<file path="config.mk">
export PLATFORM = ihp-sg13g2
export DESIGN_NAME = mips_run_sequencer
export DESIGN_NICKNAME = d
export VERILOG_FILES = /design/src/rtl/mips_run_sequencer.sv
export SDC_FILE = /design/constraint.sdc
export NUM_CORES = 1
export LEC_CHECK = 0
export ABC_AREA = 1
export CORE_MARGIN = 35
export CORE_UTILIZATION = 40
export CTS_CLUSTER_SIZE = 8
export DETAILED_ROUTE_END_ITERATION = 12
export DONT_BUFFER_PORTS = 1
export PLACE_DENSITY = 0.57
export SYNTH_ARGS = -nofsm -noshare
export SYNTH_HDL_FRONTEND = slang
export SYNTH_SLANG_ARGS = --single-unit
</file>
<file path="constraint.sdc">
create_clock -name clk -period 2.86 [get_ports clk]
set_clock_uncertainty 0.1 [all_clocks]
set_input_delay 0.143 -clock clk [delete_from_list [all_inputs] [get_ports clk]]
set_output_delay 0.143 -clock clk [all_outputs]
set_load 0.05 [all_outputs]
</file>
<file path="src/rtl/mips_run_sequencer.sv">
// Run controller for the MIPS core: holds core reset after start, then runs until a halt or the cycle budget.
// Optional halt detection (HALT_PC match or stalled PC) is compiled in with `MIPS_RUN_SEQ_HALT_DETECT_EN.
module mips_run_sequencer #(
    parameter int                RST_CYCLES  = 1,
    parameter int                RUN_CYCLES  = 35,
    parameter int                CNT_W       = 16,
    parameter int                PC_W        = 32,
    parameter logic [PC_W-1:0]   HALT_PC     = 32'hFFFF_FFFC,
    parameter int                STALL_LIMIT = 8
) (
    input  logic             clk,
    input  logic             rst,
    input  logic             start,
    input  logic [PC_W-1:0]  pc,
    output logic             core_rst,
    output logic             running,
    output logic             done,
    output logic             halted,
    output logic             timeout,
    output logic [CNT_W-1:0] cycle_cnt
);
    localparam int RST_W = (RST_CYCLES > 1) ? $clog2(RST_CYCLES) : 1;

    typedef enum logic [1:0] {
        S_IDLE  = 2'd0,
        S_RESET = 2'd1,
        S_RUN   = 2'd2,
        S_DONE  = 2'd3
    } state_t;

    state_t           state;
    logic [RST_W-1:0] rst_cnt;
    logic             launch;
    logic             halt_hit;

    assign launch = start && ((state == S_IDLE) || (state == S_DONE));

`ifdef MIPS_RUN_SEQ_HALT_DETECT_EN
    localparam int STALL_W = $clog2(STALL_LIMIT + 1);

    logic [PC_W-1:0]    pc_q;
    logic [STALL_W-1:0] stall_cnt;
    logic               pc_same;
    logic               stall_hit;

    // cycle_cnt is 0 only in the first RUN cycle, where pc_q holds no valid history.
    assign pc_same   = (cycle_cnt != '0) && (pc == pc_q);
    assign stall_hit = pc_same && (stall_cnt == STALL_W'(STALL_LIMIT - 1));
    assign halt_hit  = (pc == HALT_PC) || stall_hit;

    always_ff @(posedge clk or posedge rst) begin
        if (rst) begin
            pc_q      <= '0;
            stall_cnt <= '0;
        end else if (launch) begin
            stall_cnt <= '0;
        end else if (state == S_RUN) begin
            pc_q      <= pc;
            stall_cnt <= pc_same ? stall_cnt + 1'b1 : '0;
        end
    end
`else
    logic unused_halt_cfg;

    assign unused_halt_cfg = (^{pc, HALT_PC}) ^ (STALL_LIMIT != 0);
    assign halt_hit        = 1'b0;
`endif

    always_ff @(posedge clk or posedge rst) begin
        if (rst) begin
            state     <= S_IDLE;
            halted    <= 1'b0;
            timeout   <= 1'b0;
            cycle_cnt <= '0;
            rst_cnt   <= '0;
        end else begin
            case (state)
                S_IDLE, S_DONE: begin
                    if (start) begin
                        state     <= S_RESET;
                        halted    <= 1'b0;
                        timeout   <= 1'b0;
                        cycle_cnt <= '0;
                        rst_cnt   <= '0;
                    end
                end
                S_RESET: begin
                    if (rst_cnt == RST_W'(RST_CYCLES - 1)) begin
                        state <= S_RUN;
                    end else begin
                        rst_cnt <= rst_cnt + 1'b1;
                    end
                end
                S_RUN: begin
                    cycle_cnt <= cycle_cnt + 1'b1;
                    // Halt takes priority over the final budget cycle.
                    if (halt_hit) begin
                        state  <= S_DONE;
                        halted <= 1'b1;
                    end else if (cycle_cnt == CNT_W'(RUN_CYCLES - 1)) begin
                        state   <= S_DONE;
                        timeout <= 1'b1;
                    end
                end
                default: state <= S_IDLE;
            endcase
        end
    end

    assign core_rst = (state != S_RUN);
    assign running  = (state == S_RUN);
    assign done     = (state == S_DONE);
endmodule
</file>
==> flow_metrics.env, run 1 <==
export IMPL_status="completed"
export IMPL_syn_avg_cell_area_sq_um=14.01
export IMPL_antenna_found_initial=0
export IMPL_finalSetupViolations=0
export IMPL_dr_pass1_iters=4
export IMPL_start_util_pct=42.15
export IMPL_ctsRootBufferMaster="buf_2"
export IMPL_place_congestion=0.4894
export IMPL_clk_pin_slew_ps=60
export IMPL_start_kind="flip-flop"
export IMPL_yosysWarnings=1
export IMPL_syn_area_sq_um=1807
export IMPL_hold_end="state[0]"
export IMPL_drv_cap=0
export IMPL_synth_cell_type_count=20
export IMPL_drcViolationCount=0
export IMPL_drtIter0Drc=36
export IMPL_cp_end_kind="flip-flop"
export IMPL_grt_max_degree=9
export IMPL_timing_fmax_mhz=611.8
export IMPL_tap_cells=0
export IMPL_nNetsFinal=174
export IMPL_port_buffers=0
export IMPL_dpl_cell_area_sq_um=1822
export IMPL_fin_tns_setup_ps=0
export IMPL_critPathRequiredTime_ps=2830
export IMPL_row_count=17
export IMPL_drt_wl_total_mm=3.606
export IMPL_overflow=0
export IMPL_ys_seq_area_share_pct=51.51
export IMPL_regToRegSetupSlack_ps=1230
export IMPL_syn_inst=129
export IMPL_power_density_nw_per_um2=403.0
export IMPL_die_w_um=137.2
export IMPL_wl_per_cell_um=26.13
export IMPL_cellLeakagePower_nw=154.6
export IMPL_critPathKind="reg2reg"
export IMPL_worst_pin_slew_ps=368.7
export IMPL_core_sq_um=4287
export IMPL_crit_slowest_cell="nor2_2"
export IMPL_cts_tree="done"
export IMPL_hold_path_class="in2reg"
export IMPL_hpwl_mm=2.962
export IMPL_hold_viol=0
export IMPL_ir_worst_vdd_v=0.003476
export IMPL_period_needed_ps=1635
export IMPL_ios=56
export IMPL_grtUsageTotal_pct=2.730
export IMPL_grt_pass1_wl_mm=5.572
export IMPL_rsz0062_at_grt="false"
export IMPL_worst_r2r_cell_count=9
export IMPL_numCtsBuffers=5
export IMPL_hp_start="start"
export IMPL_postLayoutCellArea_sq_um=1889
export IMPL_synth_seq_cells=19
export IMPL_slew_violations=0
export IMPL_crit_fanout=8
export IMPL_drtAntennaViolNets=0
export IMPL_critPathArrivalTime_ps=1610
export IMPL_cts_sinks=19
export IMPL_clk_latency_ps=190
export IMPL_relSlewSlack_pct=85.29
export IMPL_cts_max_level=2
export IMPL_hold_depth=3
export IMPL_path_cells="inv_2, nor2_2, inv_2, a21oi_2, inv_4, nor2_1, inv_1, o21ai_1, nor2_1"
export IMPL_synth_fp_nets=164
export IMPL_fin_crit_sh_pct=57.16
export IMPL_die_area_sq_um=18830
export IMPL_clockBufferDepth=2
export IMPL_first_global_vias=817
export IMPL_fillCellCount=267
export IMPL_area_growth_pct=4.518
export IMPL_drv_fanout=0
export IMPL_viasPerCell=5.899
export IMPL_reg2reg_from="state[1]"
export IMPL_critical_path_max_stage_delay_ps=290
export IMPL_n_antenna_cell=0
export IMPL_drive_above_1_share_pct=10.14
export IMPL_via_count=814
export IMPL_rr_endpoint="cycle_cnt[5]"
export IMPL_die_y_um=137.2
## cells by family (layout without fill, tap and decap cells)
logic type	Yosys count	count (layout)	share of synthesized area [%]
other cells	1	1	0.4016
flops	19	19	51.51
compound gates	17	17	8.934
buf+inv	27	36	8.836
simple gates	65	65	30.32
## registers in the layout, indices dropped and copies added, names as in the netlist
signal and cells:
cycle_cnt 16, state 2, timeout 1
## cells in the mapped netlist
master,count,area (sq um)
nand4_1,6,65.32
dfrbpq_1,19,930.8
nor4_1,1,10.89
nor3_1,6,54.43
and2_1,1,9.072
a22oi_1,1,10.85
inv_1,22,119.8
o21ai_1,8,72.58
nand2_2,2,21.77
tielo,1,7.258
a21oi_1,7,63.50
buf_1,2,14.52
nor2b_1,3,27.22
a21oi_2,1,14.52
inv_4,1,10.89
nor2_2,3,32.66
nand2_1,20,145.2
inv_2,2,14.52
nor2_1,15,108.9
nand3_1,8,72.58
## worst max-delay path, delay by kind of cell, from the launching register on
kind / cells / cell delay [ps]
flops: 1 / 210
simple gates: 3 / 560
compound gates: 2 / 190
buf+inv: 4 / 460
## stage by stage
stage	setup slack (ps)	hold WS, ps	util [%]	total power (W)	instances
6_report	1225	35.53	44.05	0.0007613	138
5_1_grt	1089	28.44	44.05	0.0008060	138
4_1_cts	1197	27.31	44.05	0.0007748	138
3_5_place_dp	1215	125.7	42.49	0.0006834	131
3_3_place_gp	1240	124.8	42.49	0.0006796	131
2_1_floorplan	1542	116.8	-	0.0006294	129
## how the worst max path moves through the flow
stage	to	slack, ps	start
finish	cycle_cnt[5]	1230	state[1]
CTS	cycle_cnt[5]	1200	state[1]
detailed placement	cycle_cnt[5]	1210	state[1]
global route	cycle_cnt[5]	1090	state[1]
floorplan	cycle_cnt[15]	1540	cycle_cnt[1]
global placement	cycle_cnt[9]	1240	state[1]
## report_power, final
| group | internal (W) | switching (W) | total (W) |
|---|---|---|---|
| Clock | 0.0000358 | 0.0000571 | 0.0000931 |
| Sequential | 0.000412 | 0.0000636 | 0.000475 |
| Combinational | 0.0000455 | 0.000147 | 0.000193 |
## what timing repair did
action | 4_1_cts | 5_1_grt
setup buffers | 0 | 0
endpoints found under the setup margin | 0 | 0
resized for setup | 0 | 0
endpoints found under the hold margin | 1 | 0
hold buffers | 1 | 0
## metal layers
layer	global-route usage (%)	wire, um	vias up
Metal3	5.190	1831	6
Metal4	0	18	0
Metal5	0	0	-
Metal2	5.764	1757	363
Metal1	-	-	445
## placed cells by master (no fill, tap or decap), drive strengths merged, types with 6 or more instances in the layout
cell type	count
nand3	8
inv	26
nor2	18
o21ai	8
buf	9
a21oi	8
dfrbpq	19
nor3	6
nand4	6
nand2	22
## area by class of cell
class                   instances  area [sq um]  share of cell area, %
clock buffers                   5         45.36                  2.402
clock inverters                 1         5.443                 0.2882
multi-input cells              82         709.4                  37.56
repair buffers                  5         45.36                  2.402
inverters                      25         145.2                  7.685
flip-flops and latches         19         930.8                  49.28
tie cells                       1         7.258                 0.3842
Note: power is estimated with default switching activity, not from simulation.
==> run 2, diff against run 1 <==
- clock period: 2.86 -> 1.7 ns (I/O delays scaled with it)
==> run 2 against run 1 <==
Against the previous run: highest routed layer unchanged; count of clock-buffer cells in the layout unchanged; via count increased by 6.1%; critical path type unchanged; final cell count increased by 8.0%.
==> flow_metrics.env, run 2 (synthesis results as in run 1) <==
export IMPL_cts_max_level=2
export IMPL_top_regs="cycle_cnt: 16 flops, state: 2 flops, timeout: 1 flops"
export IMPL_critPathBufInv=0
export IMPL_crit_slowest_cell="dfrbpq_1"
export IMPL_tap_cells=0
export IMPL_ir_worst_vdd_v=0.004751
export IMPL_crit_fanout=4
export IMPL_clockBufferDepth=2
export IMPL_viasPerCell=5.799
export IMPL_path_depth=8
export IMPL_dpl_cell_area_sq_um=1901
export IMPL_n_antenna_cell=0
export IMPL_critPathRequiredTime_ps=1680
export IMPL_ios=56
export IMPL_finalSetupViolations=0
export IMPL_overflow=0
export IMPL_drt_wl_total_mm=3.960
export IMPL_slew_violations=0
export IMPL_relSlewSlack_pct=88.20
export IMPL_grtUsageTotal_pct=2.899
export IMPL_largest_reg_flops=16
export IMPL_cts_tree="done"
export IMPL_first_global_vias=885
export IMPL_clk_latency_ps=200
export IMPL_hold_viol=0
export IMPL_row_count=17
export IMPL_status="completed"
export IMPL_preCtsSetupSlack_ps=360.6
export IMPL_cellLeakagePower_nw=150.3
export IMPL_grt_max_degree=9
export IMPL_drtAntennaViolNets=0
export IMPL_antenna_found_initial=0
export IMPL_port_buffers=0
export IMPL_critPathKind="reg2reg"
export IMPL_ctsRootBufferMaster="buf_2"
export IMPL_drcViolationCount=0
export IMPL_drv_cap=0
export IMPL_timing_fmax_mhz=737.2
export IMPL_fin_crit_sh_pct=79.80
export IMPL_path_cells="nand2_1, nor2_1, nand2_1, nor2_1, nand4_1, nor3_1, nor2b_1, nor2_1"
export IMPL_dr_pass1_iters=4
export IMPL_cp_top_family="simple AND/OR/NAND/NOR gates"
export IMPL_worst_r2r_cell_count=8
export IMPL_worst_path_most_repeated_cell="nor2_1"
export IMPL_hpwl_mm=3.156
export IMPL_drive_above_1_share_pct=9.396
export IMPL_die_area_sq_um=18830
export IMPL_top_register="cycle_cnt"
export IMPL_timing_final_ws_setup_ps=343.5
export IMPL_drv_fanout=0
export IMPL_wl_per_cell_um=26.58
export IMPL_postLayoutCellArea_sq_um=1969
export IMPL_hold_path_class="in2async"
export IMPL_cts_setup_buffers=0
export IMPL_drtIter0Drc=29
export IMPL_worst_pin_slew_ps=296.0
export IMPL_fin_tns_setup_ps=0
export IMPL_numCtsBuffers=5
export IMPL_die_y_um=137.2
export IMPL_nNetsFinal=185
export IMPL_core_sq_um=4287
export IMPL_clk_pin_slew_ps=60
export IMPL_cp_end_kind="flip-flop"
export IMPL_power_density_nw_per_um2=669.4
export IMPL_place_congestion=0.4935
export IMPL_start_kind="flip-flop"
export IMPL_start_util_pct=42.15
export IMPL_critPathArrivalTime_ps=1340
export IMPL_cts_sinks=19
export IMPL_via_count=864
export IMPL_grt_pass1_wl_mm=6.026
export IMPL_period_needed_ps=1357
export IMPL_die_w_um=137.2
export IMPL_rsz0062_at_grt="false"
export IMPL_critical_path_max_stage_delay_ps=360
export IMPL_area_growth_pct=8.936
export IMPL_mostFrequentLayoutCell="inv_1"
export IMPL_most_common_layout_cells="inv_1, nand2_1, dfrbpq_1, nor2_1, buf_1"
[run 2: cell count changes in the layout (fill, tap and decap cells not counted)]
cell,delta
buf_1,+11
[run 2: what timing repair did]
item / 4_1_cts / 5_1_grt
resized for setup: 0 / 0
endpoints found under the hold margin: 2 / 0
hold buffers: 1 / 0
endpoints found under the setup margin: 0 / 0
[run 2: worst paths after layout]
kind                         startpoint            end  slack, ps
max reg2reg                cycle_cnt[8]  cycle_cnt[15]        340
min in group clk               state[0]       state[1]        240
min reg2reg                    state[0]       state[1]        240
min                                 rst       state[1]         10
max                        cycle_cnt[8]  cycle_cnt[15]        340
max in group asynchronous           rst   cycle_cnt[0]       1160
[run 2: metrics by stage]
step,instances,hold WS [ps],utilization [%],power [W]
6_report,149,11.48,45.92,0.001318
5_1_grt,149,3.705,45.92,0.001386
4_1_cts,149,19.89,45.92,0.001333
3_5_place_dp,142,67.69,44.35,0.001177
3_3_place_gp,142,66.64,44.35,0.001169
2_1_floorplan,129,58.82,-,0.001059
[run 2: power by group]
| part | internal [W] | total, W | switching [W] |
|---|---|---|---|
| logic | 0.0000949 | 0.000415 | 0.000320 |
| clock network | 0.0000603 | 0.000158 | 0.0000972 |
| registers | 0.000692 | 0.000746 | 0.0000533 |
[run 2: cell type report]
class                           instances  area, sq um
Fill cell                             269         2319
Timing Repair Buffer                   16        125.2
Clock inverter                          1        5.443
Clock buffer                            5        45.36
Sequential cell                        19        930.8
Multi-Input combinational cell         82        709.4
Inverter                               25        145.2
Tie cell                                1        7.258
[run 2: layer usage]
layer | track usage (%) | share of wire, % | up-vias | wire length (um)
Metal1 | - | - | 467 | -
Metal2 | 6.412 | 51 | 388 | 2032
Metal3 | 5.281 | 48 | 9 | 1907
Metal4 | 0 | 0.51 | 0 | 20
Metal5 | 0 | 0 | - | 0
==> run 3, diff against run 2 <==
- clock period: 1.7 -> 1.4 ns (I/O delays scaled with it)
==> run 3 against run 2 <==
Against the previous run: first-iteration DRC count down 38%; sequential power grew 16%; combinational power is 30% higher; via count up 2.3%; maximum frequency grew 9.2%; critical path depth did not move; clock power increased by 22%; count of clock-buffer cells in the layout unchanged; highest routed layer is now Metal3.
==> flow_metrics.env, run 3 (synthesis results as in run 1) <==
export IMPL_status="completed"
export IMPL_p_seq_share_pct=54.3
export IMPL_critical_path_max_stage_delay_ps=210
export IMPL_die_area_sq_um=18830
export IMPL_p_clk_share_pct=12.1
export IMPL_clockBufferDepth=2
export IMPL_first_global_vias=909
export IMPL_most_common_layout_cells="inv_1, buf_1, nand2_1, dfrbpq_1, nor2_1"
export IMPL_path_depth=8
export IMPL_timing_fmax_mhz=805.2
export IMPL_period_needed_ps=1242
export IMPL_rsz0062_at_grt="false"
export IMPL_largest_reg_flops=16
export IMPL_drt_wl_total_mm=3.808
export IMPL_drive_above_1_share_pct=10.76
export IMPL_timing_final_ws_setup_ps=158.0
export IMPL_drv_cap=0
export IMPL_cts_sinks=19
export IMPL_whs_ps=228.1
export IMPL_top_register="cycle_cnt"
export IMPL_tap_cells=0
export IMPL_cp_end_kind="flip-flop"
export IMPL_swShare_pct=35.42
export IMPL_numPlacedInstances=149
export IMPL_core_sq_um=4287
export IMPL_die_y_um=137.2
export IMPL_top_regs="cycle_cnt: 16 flops, state: 2 flops, timeout: 1 flops"
export IMPL_relSlewSlack_pct=88.88
export IMPL_n_antenna_cell=0
export IMPL_cp_top_family="simple AND/OR/NAND/NOR gates"
export IMPL_nNetsFinal=194
export IMPL_critPathKind="reg2reg"
export IMPL_total_power_w=0.001598
export IMPL_grtUsageTotal_pct=2.878
export IMPL_critPathBufInv=0
export IMPL_hpwl_mm=3.140
export IMPL_drcViolationCount=0
export IMPL_clk_latency_ps=190
export IMPL_critPathArrivalTime_ps=1220
export IMPL_die_w_um=137.2
export IMPL_port_buffers=0
export IMPL_crit_slowest_cell="dfrbpq_1"
export IMPL_via_count=884
export IMPL_cellLeakagePower_nw=142.3
export IMPL_hold_viol=0
export IMPL_area_growth_pct=13.65
export IMPL_place_congestion=0.4871
export IMPL_worst_r2r_cell_count=8
export IMPL_hold_path_class="reg2reg"
export IMPL_ir_worst_vdd_v=0.004844
export IMPL_row_count=17
export IMPL_start_kind="flip-flop"
export IMPL_drtIter0Drc=18
export IMPL_critPathRequiredTime_ps=1380
export IMPL_hold_depth=2
export IMPL_finalSetupViolations=0
export IMPL_path_cells="nand2_1, nor2_2, nand2_1, nor2_1, nand4_1, nor3_1, nor2b_1, nor2_1"
export IMPL_preCtsSetupSlack_ps=127.3
export IMPL_ios=56
export IMPL_cts_tree="done"
export IMPL_fin_crit_sh_pct=88.71
export IMPL_numCtsBuffers=5
export IMPL_cts_max_level=2
export IMPL_crit_fanout=3
export IMPL_start_util_pct=42.15
export IMPL_viasPerCell=5.595
export IMPL_overflow=0
export IMPL_slew_violations=0
export IMPL_fin_tns_setup_ps=0
export IMPL_ctsRootBufferMaster="buf_2"
export IMPL_final_cell_count_no_fill=158
export IMPL_grt_max_degree=9
export IMPL_antenna_found_initial=0
export IMPL_switchingPower_w=0.0005662
export IMPL_dr_pass1_iters=3
export IMPL_grt_pass1_wl_mm=6.076
export IMPL_drtAntennaViolNets=0
export IMPL_power_frac_comb_pct=33.6
export IMPL_worst_pin_slew_ps=278.7
export IMPL_wl_per_cell_um=24.10
export IMPL_p_int_w=0.001032
export IMPL_drv_fanout=0
export IMPL_clk_pin_slew_ps=60
export IMPL_power_density_nw_per_um2=778.3
[run 3: cell count changes in the layout (fill, tap and decap cells not counted), sizes merged]
| cell | change |
|---|---|
| buf | +8 |
| dlygate4sd3 | +1 |
[run 3: metal layers]
layer,track usage (%),wire (um),vias to the layer above
Metal5,0,0,-
Metal2,6.204,1920,400
Metal1,-,-,484
Metal3,5.373,1888,0
Metal4,0,0,0
[run 3: worst paths after layout]
path	endpoint	from	slack, ps
worst min-delay path	cycle_cnt[10]	cycle_cnt[10]	230
worst min register to register	cycle_cnt[10]	cycle_cnt[10]	230
max in group asynchronous	cycle_cnt[2]	rst	500
min in group asynchronous	state[1]	rst	370
worst max-delay path	cycle_cnt[15]	cycle_cnt[5]	160
worst max register to register	cycle_cnt[15]	cycle_cnt[5]	160
[run 3: worst reg2reg max path, delay by kind of cell, from the launching register on]
family | cells | stage delay (ps)
flip-flops | 1 | 210
AND/OR/NAND/NOR | 8 | 840
[run 3: power groups by stage]
stage                     combinational (W)  sequential, W  clock [W]
after floorplan                    0.000319       0.000967          0
after global placement             0.000541       0.000880          0
after detailed placement           0.000545       0.000881          0
after CTS                          0.000550       0.000867   0.000199
after global routing               0.000599       0.000872   0.000222
final                              0.000538       0.000868   0.000193
[run 3: timing repair]
| action | in CTS | in global routing |
|---|---|---|
| endpoints found under the hold margin | 5 | 0 |
| setup buffers | 0 | 1 |
| hold buffers | 2 | 0 |
| endpoints found under the setup margin | 0 | 2 |
| resized for setup | 0 | 3 |
[run 3: layout make-up]
cell class / instances / area, sq um
fillers: 280 / 2234
flip-flops and latches: 19 / 930.8
multi-input cells: 82 / 720.3
repair buffers: 25 / 199.6
inverters: 25 / 145.2
clock buffers: 5 / 45.36
tie cells: 1 / 7.258
clock inverters: 1 / 5.443
[run 3: per-stage QoR]
stage	utilization (%)	area, sq um
final	47.91	2054
after global routing	47.91	2054
after CTS	47.48	2036
after detailed placement	45.54	1952
after global placement	45.54	1952
after floorplan	-	1807
